File: src/rtl/cpu_bus_if.sv
// System-bus side of the CPU bus sequencer: address, strobes and data, plus the optional wait line.
// bus_wait exists only when CPU_BUS_WAIT_EN is defined.
interface cpu_bus_if;
    logic [15:0] bus_addr;
    logic        bus_rd;
    logic        bus_wr;
    logic [7:0]  bus_wdata;
    logic [7:0]  bus_rdata;
`ifdef CPU_BUS_WAIT_EN
    logic        bus_wait;
`endif

    modport master (
        output bus_addr,
        output bus_rd,
        output bus_wr,
        output bus_wdata,
`ifdef CPU_BUS_WAIT_EN
        input  bus_wait,
`endif
        input  bus_rdata
    );

    modport slave (
        input  bus_addr,
        input  bus_rd,
        input  bus_wr,
        input  bus_wdata,
`ifdef CPU_BUS_WAIT_EN
        output bus_wait,
`endif
        output bus_rdata
    );
endinterface

File: src/rtl/cpu_bus_interface.sv
// CPU memory bus sequencer: T-cycle generator (T0..T3), M-cycle address mux, rd/wr strobes, read capture.
// Latency: address/strobes 1 clk after T0 starts, read data in T3 (3 clks after T0 starts).
// Backpressure: with CPU_BUS_WAIT_EN defined, bus_wait stalls T2; otherwise T2 is always one clk.
module cpu_bus_interface (
    input  logic        clk,
    input  logic        reset,
    input  logic        mem_enable,
    input  logic        mem_write,
    input  logic [2:0]  mem_addr_sel,
    input  logic [15:0] inc_addr,
    input  logic [15:0] pc,
    input  logic [15:0] reg_pair,
    input  logic [7:0]  reg_c,
    input  logic [7:0]  wdata_in,
    output logic [1:0]  t_cycle,
    output logic        mcycle_end,
    output logic [7:0]  mem_data_in,
    cpu_bus_if.master   bus
);

    typedef enum logic [1:0] {
        T0 = 2'd0,
        T1 = 2'd1,
        T2 = 2'd2,
        T3 = 2'd3
    } tstate_t;

    localparam logic [2:0] SEL_INC     = 3'd0;
    localparam logic [2:0] SEL_PC      = 3'd1;
    localparam logic [2:0] SEL_REGPAIR = 3'd2;
    localparam logic [2:0] SEL_HIGHC   = 3'd3;
    localparam logic [2:0] SEL_HIGHIMM = 3'd4;

    tstate_t     state;
    tstate_t     state_nxt;
    logic        stall;
    logic [7:0]  imm;
    logic [15:0] addr_mux;

`ifdef CPU_BUS_WAIT_EN
    // Wait is only honoured in T2; other phases ignore it.
    assign stall = (state == T2) && bus.bus_wait;
`else
    assign stall = 1'b0;
`endif

    always_comb begin
        state_nxt = state;
        case (state)
            T0:      state_nxt = T1;
            T1:      state_nxt = T2;
            T2:      state_nxt = stall ? T2 : T3;
            T3:      state_nxt = T0;
            default: state_nxt = T0;
        endcase
    end

    always_ff @(posedge clk) begin
        if (reset) begin
            state <= T0;
        end else begin
            state <= state_nxt;
        end
    end

    assign t_cycle    = state;
    assign mcycle_end = (state == T3);

    always_comb begin
        addr_mux = 16'h0000;
        case (mem_addr_sel)
            SEL_INC:     addr_mux = inc_addr;
            SEL_PC:      addr_mux = pc;
            SEL_REGPAIR: addr_mux = reg_pair;
            SEL_HIGHC:   addr_mux = {8'hFF, reg_c};
            SEL_HIGHIMM: addr_mux = {8'hFF, imm};
            default:     addr_mux = 16'h0000;
        endcase
    end

    // Address and write data only move on memory M-cycles; idle cycles keep the bus quiet.
    always_ff @(posedge clk) begin
        if (reset) begin
            bus.bus_addr  <= 16'h0000;
            bus.bus_wdata <= 8'h00;
            bus.bus_rd    <= 1'b0;
            bus.bus_wr    <= 1'b0;
            mem_data_in   <= 8'h00;
            imm           <= 8'h00;
        end else begin
            case (state)
                T0: begin
                    if (mem_enable) begin
                        bus.bus_addr  <= addr_mux;
                        bus.bus_wdata <= wdata_in;
                        bus.bus_rd    <= !mem_write;
                        bus.bus_wr    <= mem_write;
                    end
                end
                T2: begin
                    if (!stall) begin
                        bus.bus_rd <= 1'b0;
                        bus.bus_wr <= 1'b0;
                        if (bus.bus_rd) begin
                            mem_data_in <= bus.bus_rdata;
                            imm         <= bus.bus_rdata;
                        end
                    end
                end
                default: begin
                end
            endcase
        end
    end

endmodule
File: src/flat_wrapper.sv
// flat-port wrapper written by rule: the top's interface ports become plain ports
module cpu_bus_interface_flat 
  (clk, reset, mem_enable, mem_write, mem_addr_sel, inc_addr, pc, reg_pair, reg_c, wdata_in, t_cycle, mcycle_end, mem_data_in, bus_bus_addr, bus_bus_rd, bus_bus_wr, bus_bus_wdata, bus_bus_rdata);
  cpu_bus_if bus_i ();
  input  logic clk;
  input  logic reset;
  input  logic mem_enable;
  input  logic mem_write;
  input  logic [2:0] mem_addr_sel;
  input  logic [15:0] inc_addr;
  input  logic [15:0] pc;
  input  logic [15:0] reg_pair;
  input  logic [7:0] reg_c;
  input  logic [7:0] wdata_in;
  output logic [1:0] t_cycle;
  output logic mcycle_end;
  output logic [7:0] mem_data_in;
  output wire logic [$bits(bus_i.bus_addr)-1:0] bus_bus_addr;
  output wire logic [$bits(bus_i.bus_rd)-1:0] bus_bus_rd;
  output wire logic [$bits(bus_i.bus_wr)-1:0] bus_bus_wr;
  output wire logic [$bits(bus_i.bus_wdata)-1:0] bus_bus_wdata;
  input wire logic [$bits(bus_i.bus_rdata)-1:0] bus_bus_rdata;
  assign bus_bus_addr = bus_i.bus_addr;
  assign bus_bus_rd = bus_i.bus_rd;
  assign bus_bus_wr = bus_i.bus_wr;
  assign bus_bus_wdata = bus_i.bus_wdata;
  assign bus_i.bus_rdata = bus_bus_rdata;
  cpu_bus_interface u_core (.clk(clk), .reset(reset), .mem_enable(mem_enable), .mem_write(mem_write), .mem_addr_sel(mem_addr_sel), .inc_addr(inc_addr), .pc(pc), .reg_pair(reg_pair), .reg_c(reg_c), .wdata_in(wdata_in), .t_cycle(t_cycle), .mcycle_end(mcycle_end), .mem_data_in(mem_data_in), .bus(bus_i));
endmodule
File: config.mk
export PLATFORM = asap7
export DESIGN_NAME = cpu_bus_interface_flat
export DESIGN_NICKNAME = d
export VERILOG_FILES = /design/src/rtl/cpu_bus_if.sv /design/src/rtl/cpu_bus_interface.sv /design/src/flat_wrapper.sv
export SDC_FILE = /design/constraint.sdc
export NUM_CORES = 1
export LEC_CHECK = 0
export BUFFER_PORTS_ARGS = -buffer_cell BUFx3_ASAP7_75t_R
export CAP_MARGIN = 20
export CORE_MARGIN = 1.2
export CORE_UTILIZATION = 40
export CORNER = TC
export DETAILED_ROUTE_END_ITERATION = 10
export HOLD_SLACK_MARGIN = 6.0
export PLACE_DENSITY = 0.73
export SYNTH_ARGS = -nofsm -noshare
export SYNTH_HDL_FRONTEND = slang
export SYNTH_SLANG_ARGS = --single-unit
export TNS_END_PERCENT = 30
File: constraint.sdc
# times in ps, capacitances in fF
create_clock -name clk -period 220 [get_ports clk]
set_input_delay 0 -clock clk [delete_from_list [all_inputs] [get_ports clk]]
set_output_delay 0 -clock clk [all_outputs]
set_load 10 [all_outputs]
# Yosys cells after proc, flatten, opt, wreduce, memory -nomap -nowiden
# Index checks and enable logic that the tools add are counted.
# Widths: inputs -> output; s select.
# totals
register_bits,36
in_bits,79
output_inout_bits,37
elab_cells,27
# op_classes
eq_ne,8
n_mux,6
reduce_logical,7
# op_table
cell,n
$pmux 16 s5,1
$pmux 2 s4,1
$eq 3x2->1 const B,2
$reduce_and 2->1,3
$eq 2x2->1 const B,2
$pmux 1 s2,2
$eq 3x1->1 const B,1
$eq 3x3->1 const B,1
$logic_not 3->1,1
$eq 2x1->1 const B,1
$logic_not 2->1,1
$mux 1,2
$ne 2x2->1 const B,1
$reduce_bool 2->1,1
$logic_not 1->1,1

# Depth between registers and ports, before layout
# Gate-level depths: netlist of run 1.
# logic_depth
depth_word,3
mapped_depth,7
mapped_depth_nobuf,4

# Least setup slack after synthesis of run 1
# OpenSTA, ideal clock, no wires.
# synth_path
path_type,flip-flop to flip-flop
start,reg u_core.state[0] (netlist: u_core.t_cycle[0])
end,reg u_core.mem_data_in[4]
setup_time_ps,20.1
arrival_time_ps,201.6
required_time_ps,199.9
setup_slack_ps,-1.7
stages_incl_launch_ff,8
path_buffers,3
period_less_slack_ps,221.7
cell_sequence,DFFHQNx1 -> BUFx12f -> INVx8 -> OR3x1 -> BUFx6f -> BUFx12f -> NAND2x1 -> OA211x2
# synth_via
elab_chain_cells,2
# synth_lines
item,line,source
start: declaration,cpu_bus_interface.sv:34,tstate_t state;
start signal: assignment,cpu_bus_interface.sv:62,state <= state_nxt;
$eq 2x2->1,cpu_bus_interface.sv:91,case (state)
$reduce_and 2->1 (no source line),--,
end signal: assignment,cpu_bus_interface.sv:105,mem_data_in <= bus.bus_rdata;
end: declaration,cpu_bus_interface.sv:17,"output logic [7:0] mem_data_in,"
# No other way between the ends.
# A chain may end at the register's enable or synchronous reset.

# Final worst setup path of run 1
# Same ends and word-level chain as after synthesis.

==> metrics list, run 1 <==
* Gate Count Post-Synth: 253
- Number of H-tree levels: 2
- Mapped cell area: between 30 and 40 um2
- In this run the worst hold path is classified as input pin to register.
- Register area share after synthesis: 0.331
- The share of synthesized area in the top cell type comes to 0.331.
* Power per standard cell area: 12,000 mW/mm2
* Estimated wirelength of the detail-placed design: around 670 um
- INVx1 is the most common cell in the netlist.
* WL/cell: 1.74 um
- After detailed routing, the M4 layer carries 116 um of wire.
- The run finished with clean final reports.
* Number of sinks on the clock net: 36
- Maximum vdd drop: 0.00367 V
- Entering global routing, the biggest net connects 19 pins.
- Clock tree synthesis selected as its root buffer the cell BUFx2.
- Total count of max-transition violations in the final report: 0
- The placed instances occupy a cell area of 42.5 um2.
* Maximum buffer depth of the clock tree: 2
- Setup Viol. Count Final: 0
* Fin crit share: 0.983
- Share of flip-flops with an asynchronous set or reset: 0
- The number of nets handed over by synthesis was 332.
- Data required time at the worst endpoint: 261 ps
* Number of warnings issued by yosys: 1
- Gr ovfl total: 0
- Largest stage delay on the critical path: 65 ps
- Derived from the worst setup path, the maximum achievable clock frequency is roughly 4600 MHz.
- Number of hold-slack violations in the final timing report: 0
- Diode count: 0
- The largest total area in the synthesized netlist belongs to DFFHQNx1.
- Most numerous cell types in the synthesized netlist: 41 x INVx1, 36 x DFFHQNx1, 30 x OA211x2
- TritonCTS built the clock tree.
- The worst setup path is of the register to register kind.
- Of the total power, combinational logic draws 0.391.
- The critical path goes through BUFx6f, INVx11, OR3x1, BUFx6f, NAND2x1, OA211x2.
* Area growth from synthesis to layout: 54.3%
- The first global-routing pass estimated around 1.4 mm of wire.
* Mean Syn Cell Area: 0.125 um2
- Setup slack, reg-to-reg: 4 ps
- The floorplan step defined a core boundary enclosing 76.5 um2.
- Overall via count from detail_route: 3,079
* Input/output buffers: 115
- Share of total power in the clock network: 0.232
- 1st-iter DRT viols: 52
- For the pin with the worst max-slew slack, the measured transition is 78.5 ps.
* Number of rows created at floorplan: 32
* Number of vias per cell: 6.05
* Total global-route track usage: 0.0837
- Part of the total power dissipated in sequential elements: 0.377
- The die covers 128 um2.
* Min Clock Period, post-route: 216 ps
- The slowest stage of the critical path is the DFFHQNx1 cell.
* Latest clock arrival within the worst-skew pair: 53 ps
- Cell Int Power: 393 uW
- Hold Worst Slack: about 9 ps
- In this run, distinct cell masters in the synthesized netlist total 32.
- Post-detailed-routing wire length: 888 um
* M2 Wirelength: 313 um
* Count of antenna-violating nets left after detailed routing: 0
* Setup TNS: 0 ps
- Clock-pin slew was measured on the worst setup and hold paths at roughly 36 ps.
- In this design, the critical path's most frequently occurring cell is BUFx6f.
* Crit path buf inv count: 3
- Of the total power, the share spent switching nets is 0.330.
- Signal arrival time at the worst endpoint: 257 ps
- Chip width: between 10 and 15 um
- The most used flip-flop cell after synthesis is DFFHQNx1.
* CP Capture Type: register
* Final Wtd Congestion: 0.527
- In the final layout, the share of cells above drive strength 1 is 0.647.
* Overall die height: 11.3 um
* Largest delay contributor family on the critical path: flip-flops
- DR pass1 iterations: 4
- Max-Slew Margin vs Limit: 0.755
- Summed over all nets, the switching power comes to 193 uW.
- Yosys attributes the largest share of cell area to DFFHQNx1 33%, OA211x2 11%, NAND2x1 5.8%.
- Vias in the first global route: between 2,000 and 3,000
- The routed design uses 400 um of M3 wire.
- Between clock sinks in the finished design, the worst skew comes to 5.23 ps.
* NumNets Final: 523
- For this run, design rule violations remaining after detail routing come to 0.
* Maximum Capacitance Violations: 0
* Max Fanout on Critical Path: 16
* Type of origin of the critical path: register
- Flops & latches, synth: 36
* Static leakage: 47.2 nW
- With fillers left out, the area of the finished cells amounts to 48.9 um2.
- Starting utilization of the core area: 0.414
- Number of buffers added by the clock tree synthesis step: 5
- Pin placement for this block handled between 100 and 150 I/O pins.
tightest hold or removal path, stage by stage:
cell     delay, ps
BUFx3           13
AO21x1          18
AO32x1          18
OA211x2         30
metal layers:
metal / GRT usage / vias to the layer above / share of wire
M2: 0.172 / 1545 / 0.35
M6: 0 / 0 / 0
M7: 0 / - / 0
M4: 0.0459 / 62 / 0.13
M5: 0.0329 / 0 / 0.065
M3: 0.160 / 223 / 0.45
M1: - / 1249 / -
final cells by class:
class	instances	area (um2)
inverter	43	2.06
tap	64	1.87
sequential	36	10.5
timing repair buffer	205	17.1
fill	415	27.6
multi-input combinational	153	16.5
clock buffer	8	0.889
state kept, by name, summed over array words and instances, names as in the netlist:
name / cells
u_core.bus.bus_addr: 16
u_core.bus.bus_rd: 1
u_core.bus.bus_wdata: 8
u_core.bus.bus_wr: 1
u_core.mem_data_in: 8
u_core.t_cycle: 2
power by group through the flow:
stage	registers [mW]	clock network [mW]	logic (mW)
floorplan	0.228	0	0.147
global placement	0.229	0	0.204
detailed placement	0.230	0	0.205
CTS	0.221	0.137	0.224
global route	0.222	0.143	0.238
finish	0.221	0.136	0.229
cell usage in the layout (no fill, tap or decap), types with 3 or more instances in the layout:
master      n
DFFHQNx1   36
OA31x2      4
BUFx6f      3
AO221x1     3
AND2x2     12
AO32x1      5
BUFx3     130
BUFx2      77
AND3x1     16
OA21x2     13
AO21x1     11
OR2x2       8
OR4x1       3
AO22x1     12
NAND2x1    21
NOR2x1      5
INVx1      40
OA211x2    30
logic make-up after synthesis:
| family | Yosys count | synth area share |
|---|---|---|
| XOR/XNOR | 1 | 0.00506 |
| AND/OR/NAND/NOR | 71 | 0.208 |
| buffers and inverters | 64 | 0.147 |
| AO/OA/AOI/OAI | 81 | 0.308 |
| flip-flops | 36 | 0.331 |
worst paths after layout:
check                                              from                 endpoint  depth (start not counted)
worst min-delay path                       inc_addr[11]  u_core.bus.bus_addr[11]                          4
worst min register to register  u_core.bus.bus_wdata[1]  u_core.bus.bus_wdata[1]                          2
worst max-delay path                  u_core.t_cycle[0]    u_core.mem_data_in[4]                          6
worst max register to register        u_core.t_cycle[0]    u_core.mem_data_in[4]                          6
stage by stage:
| stage | power, mW | utilization | cells | setup slack (ps) |
|---|---|---|---|---|
| after floorplan | 0.375 | - | 253 | 0.226 |
| after global placement | 0.433 | 0.555 | 426 | 11.7 |
| after detailed placement | 0.435 | 0.555 | 426 | 10.1 |
| after CTS | 0.582 | 0.624 | 494 | 5.72 |
| after global routing | 0.603 | 0.639 | 509 | -0.745 |
| final | 0.587 | 0.639 | 509 | 3.73 |
repair_timing:
action	4_1_cts	5_1_grt
setup endpoints to repair	0	7
gates resized for setup	0	1
hold buffers	60	12
hold endpoints to repair	29	11
setup buffers	0	3
No activity file was read; power rests on OpenSTA's default activity.
==> run 2: changes to the inputs <==
--- a/config.mk
+++ b/config.mk
@@ -12,7 +12,7 @@
 export CORNER = TC
 export DETAILED_ROUTE_END_ITERATION = 10
 export HOLD_SLACK_MARGIN = 6.0
-export PLACE_DENSITY = 0.73
+export PLACE_DENSITY = 0.7
 export SYNTH_ARGS = -nofsm -noshare
 export SYNTH_HDL_FRONTEND = slang
 export SYNTH_SLANG_ARGS = --single-unit
==> constraint.sdc (replaced) <==
# times in ps, capacitances in fF
create_clock -name clk -period 260 [get_ports clk]
set_input_delay 0 -clock clk [delete_from_list [all_inputs] [get_ports clk]]
set_output_delay 0 -clock clk [all_outputs]
set_load 10 [all_outputs]
==> run 2 against run 1 <==
First-iteration DRC count is 31% higher; clock-buffer cell count is the same; hold slack got worse by 1.2 ps; largest cell class is now multi-input gates; clock skew shrank 0.77 ps; critical endpoint is now u_core.bus.bus_addr[3]; critical path type unchanged; register-to-register slack better by 10 ps; combinational power is 19% lower; total power fell by 17%; fmax decreased by 12%.
==> metrics list, run 2 (same netlist as run 1, synthesis figures left out) <==
- Run status: finished clean
* Largest registers: u_core.bus.bus_addr: 16 flops, u_core.bus.bus_wdata: 8 flops, u_core.mem_data_in: 8 flops
* Vias in the first global route: 2,920
- Timing would allow up to 4060 MHz.
- Root Buffer Master: BUFx2
* Worst reg2reg path endpoint: u_core.bus.bus_addr[3]
* Largest delay contributor family on the critical path: flip-flops
- Measured along the x axis, the die boundary spans 11.3 um.
* Setup slack, reg-to-reg: 14 ps
- Total global-route track usage: 0.0834
- The net count of the finished layout is about 500.
* Non-Filler Cell Area, Final: 47.4 um2
* Number of fill cells: around 430
- In this run the number of H-tree levels came out at 2.
- Maximum vdd drop: ~0.003 V
- Counting flops per register, the top entry is u_core.bus.bus_addr.
- Maximum buffer depth of the clock tree: 2
- Slowest stage cell on the critical path: DFFHQNx1
- Entering global routing, the biggest net connects 29 pins.
- The count of buffers added on input and output ports is between 100 and 150.
- Latest clock arrival within the worst-skew pair: between 50 and 60 ps
- 1st-iter DRT viols: 68
- In this run the worst hold path is classified as input pin to register.
- In this run the static leakage power is ~46 nW.
- The detail route stage leaves a number of antenna-violating nets equal to 0.
* Die Outline Area: 128 um2
- Gr ovfl total: 0
- On the final layout, the worst clock skew is 4.47 ps.
* Overall die height: 11.3 um
* Instance count after placement with tap cells included: 420
- Data required time at the worst endpoint: 302 ps
- After detailed routing, the average wire length per cell comes to ~1.7 um.
- Measured against its own limit, the worst slew margin works out to 0.579.
- Starting utilization of the core area: 0.414
- Placeable core region: 76.5 um2
- Measured in cells, the most critical reg-to-reg path has a length of 5.
- CP Capture Type: register
- Setup violations remaining at the end of the flow were counted as 0.
* Largest stage delay on the critical path: 91 ps
- The path with the worst hold slack has its endpoint at u_core.mem_data_in[0].
* Wire length of the first global-routing pass: about 1.3 mm
- In this run the cell area measured after placement is between 40 and 50 um2.
- At the end of routability-driven placement, the weighted congestion stood at approximately 0.54.
* Crit path buf inv count: 2
- Along the worst path, the maximum fanout reaches 13.
- TritonCTS built the clock tree.
- The startpoint identified for the worst register-to-register timing path is u_core.t_cycle[0].
- Across all layers, the routed design uses 2,918 vias.
* Crit Path Category: register to register
- Counting the buffers created by CTS gives 5.
- between 100 and 150 I/O pins were placed.
- Type of origin of the critical path: register
- Diode count: 0
- In the routed design, unresolved DRC markers number 0.
- The register with the most flip-flops in the layout has 16 of them.
- Area growth from synthesis to layout: 49.6%
- Setup TNS: 0 ps
- Detailed placement ended at an HPWL of 646 um.
- Fin crit share: 0.946
* Number of rows created at floorplan: 32
- Power per standard cell area: between 10,000 and 15,000 mW/mm2
- Most common cell after layout, fill and taps aside: BUFx3
- Number of hold-slack violations in the final timing report: 0
- Number of vias per cell: approximately 6
* Maximum Capacitance Violations: 0
- Count of placed standard cells in the final layout, fillers left out: 492
- Post-detailed-routing wire length: 857 um
- Chain of cells forming the critical path: NAND3x2, INVx1, OA21x2, OA31x2, BUFx2
* Number of sinks on the clock net: 36
- Hold depth: 4
* Worst-margin pin slew: 135 ps
- Proportion of layout cells with a drive suffix above 1: 0.633
* Min Clock Period, post-route: 246 ps
- Commonest cells after routing, fill and taps aside: 125 x BUFx3, 67 x BUFx2, 41 x INVx1
- After clock tree synthesis, the clock-pin slew on the worst setup and hold paths is around 33 ps.
* Total count of max-transition violations in the final report: 0
- Setup repair after global routing missed its margin: no
* DR pass1 iterations: 2
- Startpoint of the worst hold path: bus_bus_rdata[0]
- Signal arrival time at the worst endpoint: roughly 290 ps
-- run 2: layout make-up --
type | count | area (um2) | share of cell area
inverter | 43 | 2.00 | 0.0422
timing repair buffer | 188 | 15.6 | 0.329
multi-input combinational | 153 | 16.5 | 0.349
clock buffer | 8 | 0.889 | 0.0188
sequential | 36 | 10.5 | 0.222
tap | 64 | 1.87 | 0.0394
-- run 2: what timing repair did --
action / 4_1_cts / 5_1_grt
gates resized for setup: 0 / 1
endpoints found under the hold margin: 28 / 4
setup endpoints to repair: 0 / 4
hold buffers: 58 / 4
setup buffers: 0 / 2
-- run 2: routing by layer --
layer	wire, um	track usage
M2	303	0.170
M3	382	0.160
M4	116	0.0488
M5	54	0.0306
M6	0	0
M7	0	0
-- run 2: where the power goes --
group | leakage, nW | switching (mW) | internal, mW
Sequential | 8.11 | 0.00765 | 0.180
Combinational | 36.4 | 0.0971 | 0.0893
Clock | 1.09 | 0.0549 | 0.0586
Total | 45.6 | 0.160 | 0.328
-- run 2: worst max path at each step --
| stage | start | end | slack, ps | depth (start not counted) |
|---|---|---|---|---|
| floorplan | u_core.t_cycle[0] | u_core.mem_data_in[4] | 38 | 7 |
| global placement | u_core.t_cycle[1] | u_core.mem_data_in[2] | 28 | 5 |
| detailed placement | u_core.t_cycle[1] | u_core.mem_data_in[2] | 29 | 5 |
| CTS | u_core.t_cycle[1] | u_core.mem_data_in[2] | 9 | 6 |
| global route | u_core.t_cycle[0] | u_core.bus.bus_addr[3] | 5 | 5 |
| finish | u_core.t_cycle[0] | u_core.bus.bus_addr[3] | 14 | 5 |
-- run 2: stage by stage --
step / worst slack, ps / util / hold WS (ps) / power (mW)
final: 13.9 / 0.619 / 7.93 / 0.488
after global placement: 28.3 / 0.546 / 15.7 / 0.363
after floorplan: 38.3 / - / -2.65 / 0.317
after CTS: 9.05 / 0.613 / 6.24 / 0.487
after detailed placement: 28.8 / 0.546 / 16.4 / 0.364
after global routing: 4.58 / 0.619 / 6.05 / 0.502
-- run 2: tightest hold or removal path, delay by kind of cell --
kind | cells | cell delay [ps]
buffers and inverters | 3 | 47
AOI/OAI and AO/OA | 1 | 30
==> run 3: changes to the inputs <==
--- a/config.mk
+++ b/config.mk
@@ -13,6 +13,7 @@
 export DETAILED_ROUTE_END_ITERATION = 10
 export HOLD_SLACK_MARGIN = 6.0
 export PLACE_DENSITY = 0.7
+export RECOVER_POWER = 50
 export SYNTH_ARGS = -nofsm -noshare
 export SYNTH_HDL_FRONTEND = slang
 export SYNTH_SLANG_ARGS = --single-unit
==> constraint.sdc (replaced) <==
# times in ps, capacitances in fF
create_clock -name clk -period 290 [get_ports clk]
set_input_delay 0 -clock clk [delete_from_list [all_inputs] [get_ports clk]]
set_output_delay 0 -clock clk [all_outputs]
set_load 10 [all_outputs]
==> run 3 against run 2 <==
Die area is the same; utilization shrank 2.5 points; global-route usage shrank 0.29 points; clock power shrank 32%; critical path depth is the same; register-to-register slack gained 17 ps; cell count shrank 2.8%; sequential power shrank 11%; sequential share of layout area grew 0.89 points; largest cell class unchanged; via count shrank 0.96%; hold slack gained 0.31 ps; critical path type unchanged.
==> metrics list, run 3 (same netlist as run 1, synthesis figures left out) <==
- The floorplan step set the die height to approximately 11 um.
- Part of the total power dissipated in sequential elements: 0.416
- Switching power: 140 uW
* Worst-margin pin slew: ~140 ps
* Number of rows created at floorplan: 32
* Diode count: 0
- The congestion estimate from routability-driven global placement came to 0.524.
- Critical Path Start: u_core.t_cycle[0]
* Residual DRC: 0
* Latest clock arrival within the worst-skew pair: 53 ps
- For this block, the via count after detailed routing is 2,890.
- Total count of max-transition violations in the final report: 0
* M2 Wirelength: 310 um
- Buffers inserted during clock tree synthesis total 5.
- Measured along the x axis, the die boundary spans 11.3 um.
- STA classifies the critical path startpoint as a register.
* I/O pin count: 116
- Estimated wirelength of the detail-placed design: around 640 um
- Post-layout utilization of the core: 0.595
- Dividing the final minimum period by the clock period gives 0.893.
- Leaving out fill and tap cells, the most frequent cells in the layout are 96 x BUFx2, 84 x BUFx3, 41 x INVx1.
* 1st-iter DRT viols: 63
- Max-cap violations in this run came to 0.
- Flip-flop count of the largest register, all copies and words added: 16
- Setup repair after global routing left no endpoint under its margin.
- In the global route stage, overall resource usage came out at 0.0805.
- Switching Share: 0.346
- The core region is 76.5 um2.
- Buffers inserted during post-CTS setup optimization: 0
- Power per standard cell area: approximately 8900 mW/mm2
* Setup slack, reg-to-reg: 31 ps
- The hold violation total from the final report is 0.
- Maximum buffer depth of the clock tree: 2
- Data on the critical path arrives at its endpoint at roughly 320 ps.
- Wire length of the first global-routing pass: 1.31 mm
- The clock drives 36 sinks.
- Hold repair after CTS inserted 51 buffers.
- Worst reg2reg startpoint: u_core.t_cycle[0]
* Area growth from synthesis to layout: 43.6%
- Post-detailed-routing wire length: 843 um
- Cell Int Power: 265 uW
- The run finished with clean final reports.
- The analysis attributes to cell leakage a power of 41.6 nW.
* Logic pwr share: 0.392
* Data required time at the worst endpoint: 347 ps
* Number of resized instances in the post-cts repair step: 0
- Largest registers: u_core.bus.bus_addr: 16 flops, u_core.bus.bus_wdata: 8 flops, u_core.mem_data_in: 8 flops
* Worst clock skew: 5.29 ps
- Worst setup path endpoint: u_core.bus.bus_addr[2]
- Setup TNS: 0 ps
- DR pass1 iterations: 4
- Routed wl M4: 120 um
- The die covers 128 um2.
- The routed design uses approximately 360 um of M3 wire.
- Count of antenna-violating nets left after detailed routing: 0
- WL/cell: 1.76 um
- Input/output buffers: 115
* Gr ovfl total: 0
* Starting utilization of the core area: 0.414
- The tightest min-delay check is of the input pin to register type.
- Leaving out fill and tap cells, the most frequent cell in the layout is BUFx2.
- The endpoint identified for the worst register-to-register timing path is u_core.bus.bus_addr[2].
* Maximum vdd drop: 0.00205 V
- Setup Viol. Count Final: 0
- Of the total power, the clock network draws 0.192.
- The root buffer cell chosen for the clock tree is BUFx2.
- TritonCTS built the clock tree.
* Largest net degree at the start of global routing: 22
- Counting cells, the worst reg-to-reg path comes to 5.
* NumNets Final: slightly below 500
- After clock tree synthesis, the clock-pin slew on the worst setup and hold paths is 35 ps.
* Vias in the first global route: 2,826
* CP Capture Type: register
- Number of H-tree levels: 2
* Crit Path Category: register to register
- Fmax: 3860 MHz
- Ranked by flip-flop count, first place goes to u_core.bus.bus_addr.
- Number of vias per cell: 6.05
- Max Fanout on Critical Path: 13
* Max-Slew Margin vs Limit: 0.574
- Of the cells placed in the final design, the portion with a size suffix greater than 1 is 0.618.
- Min Clock Period, post-route: 259 ps
## run 3: changes by cell type in the layout (fill, tap and decap cells not counted)
cell	change
BUFx2	+29
BUFx3	-41
BUFx10	-2
DFFHQNx2	-1
DFFHQNx1	+1
## run 3: power groups by stage
stage	Combinational [mW]	Clock, mW	Sequential (mW)
2_1_floorplan	0.111	0	0.173
3_3_place_gp	0.150	0	0.175
4_1_cts	0.163	0.0783	0.168
6_report	0.159	0.0779	0.168
3_5_place_dp	0.151	0	0.175
5_1_grt	0.165	0.0828	0.169
## run 3: critical path: stages (launching register included)
cell	delay [ps]
DFFHQNx1	91
NAND3x2	32
INVx1	52
AND4x1	44
AOI221x1	15
BUFx2	24
## run 3: layer usage
| metal | global-route usage | vias up | part of all wire |
|---|---|---|---|
| M4 | 0.0466 | 61 | 0.14 |
| M1 | - | 1187 | - |
| M6 | 0 | 0 | 0 |
| M3 | 0.146 | 201 | 0.42 |
| M5 | 0.0313 | 0 | 0.064 |
| M2 | 0.173 | 1441 | 0.37 |
| M7 | 0 | - | 0 |
## run 3: worst min-delay path by stage
stage                     startpoint                     end  slack, ps  cells after the start
floorplan                      reset       u_core.bus.bus_rd         -3                      1
finish              bus_bus_rdata[5]   u_core.mem_data_in[5]          8                      4
global route        bus_bus_rdata[4]   u_core.mem_data_in[4]          6                      4
global placement               reset       u_core.bus.bus_rd         16                      2
detailed placement             reset       u_core.bus.bus_rd         16                      2
CTS                         reg_c[1]  u_core.bus.bus_addr[1]          6                      4
## run 3: layout make-up
| class | count | area [um2] |
|---|---|---|
| Clock buffer | 8 | 0.627 |
| Sequential cell | 36 | 10.5 |
| Tap cell | 64 | 1.87 |
| Inverter | 43 | 2.00 |
| Fill cell | 436 | 31.0 |
| Timing Repair Buffer | 174 | 14.0 |
| Multi-Input combinational cell | 153 | 16.5 |
## run 3: per-stage QoR
step                      instances  total power [mW]  setup slack [ps]  area [um2]  hold WS [ps]
after floorplan                 253             0.284              68.3        31.7         -2.65
after global placement          416             0.325              42.3        41.4          16.1
after detailed placement        416             0.325              35.1        41.4          16.3
after CTS                       475             0.410              29.9        45.8          6.21
after global routing            478             0.417              18.1        45.5          6.20
final                           478             0.405              31.1        45.5          8.24
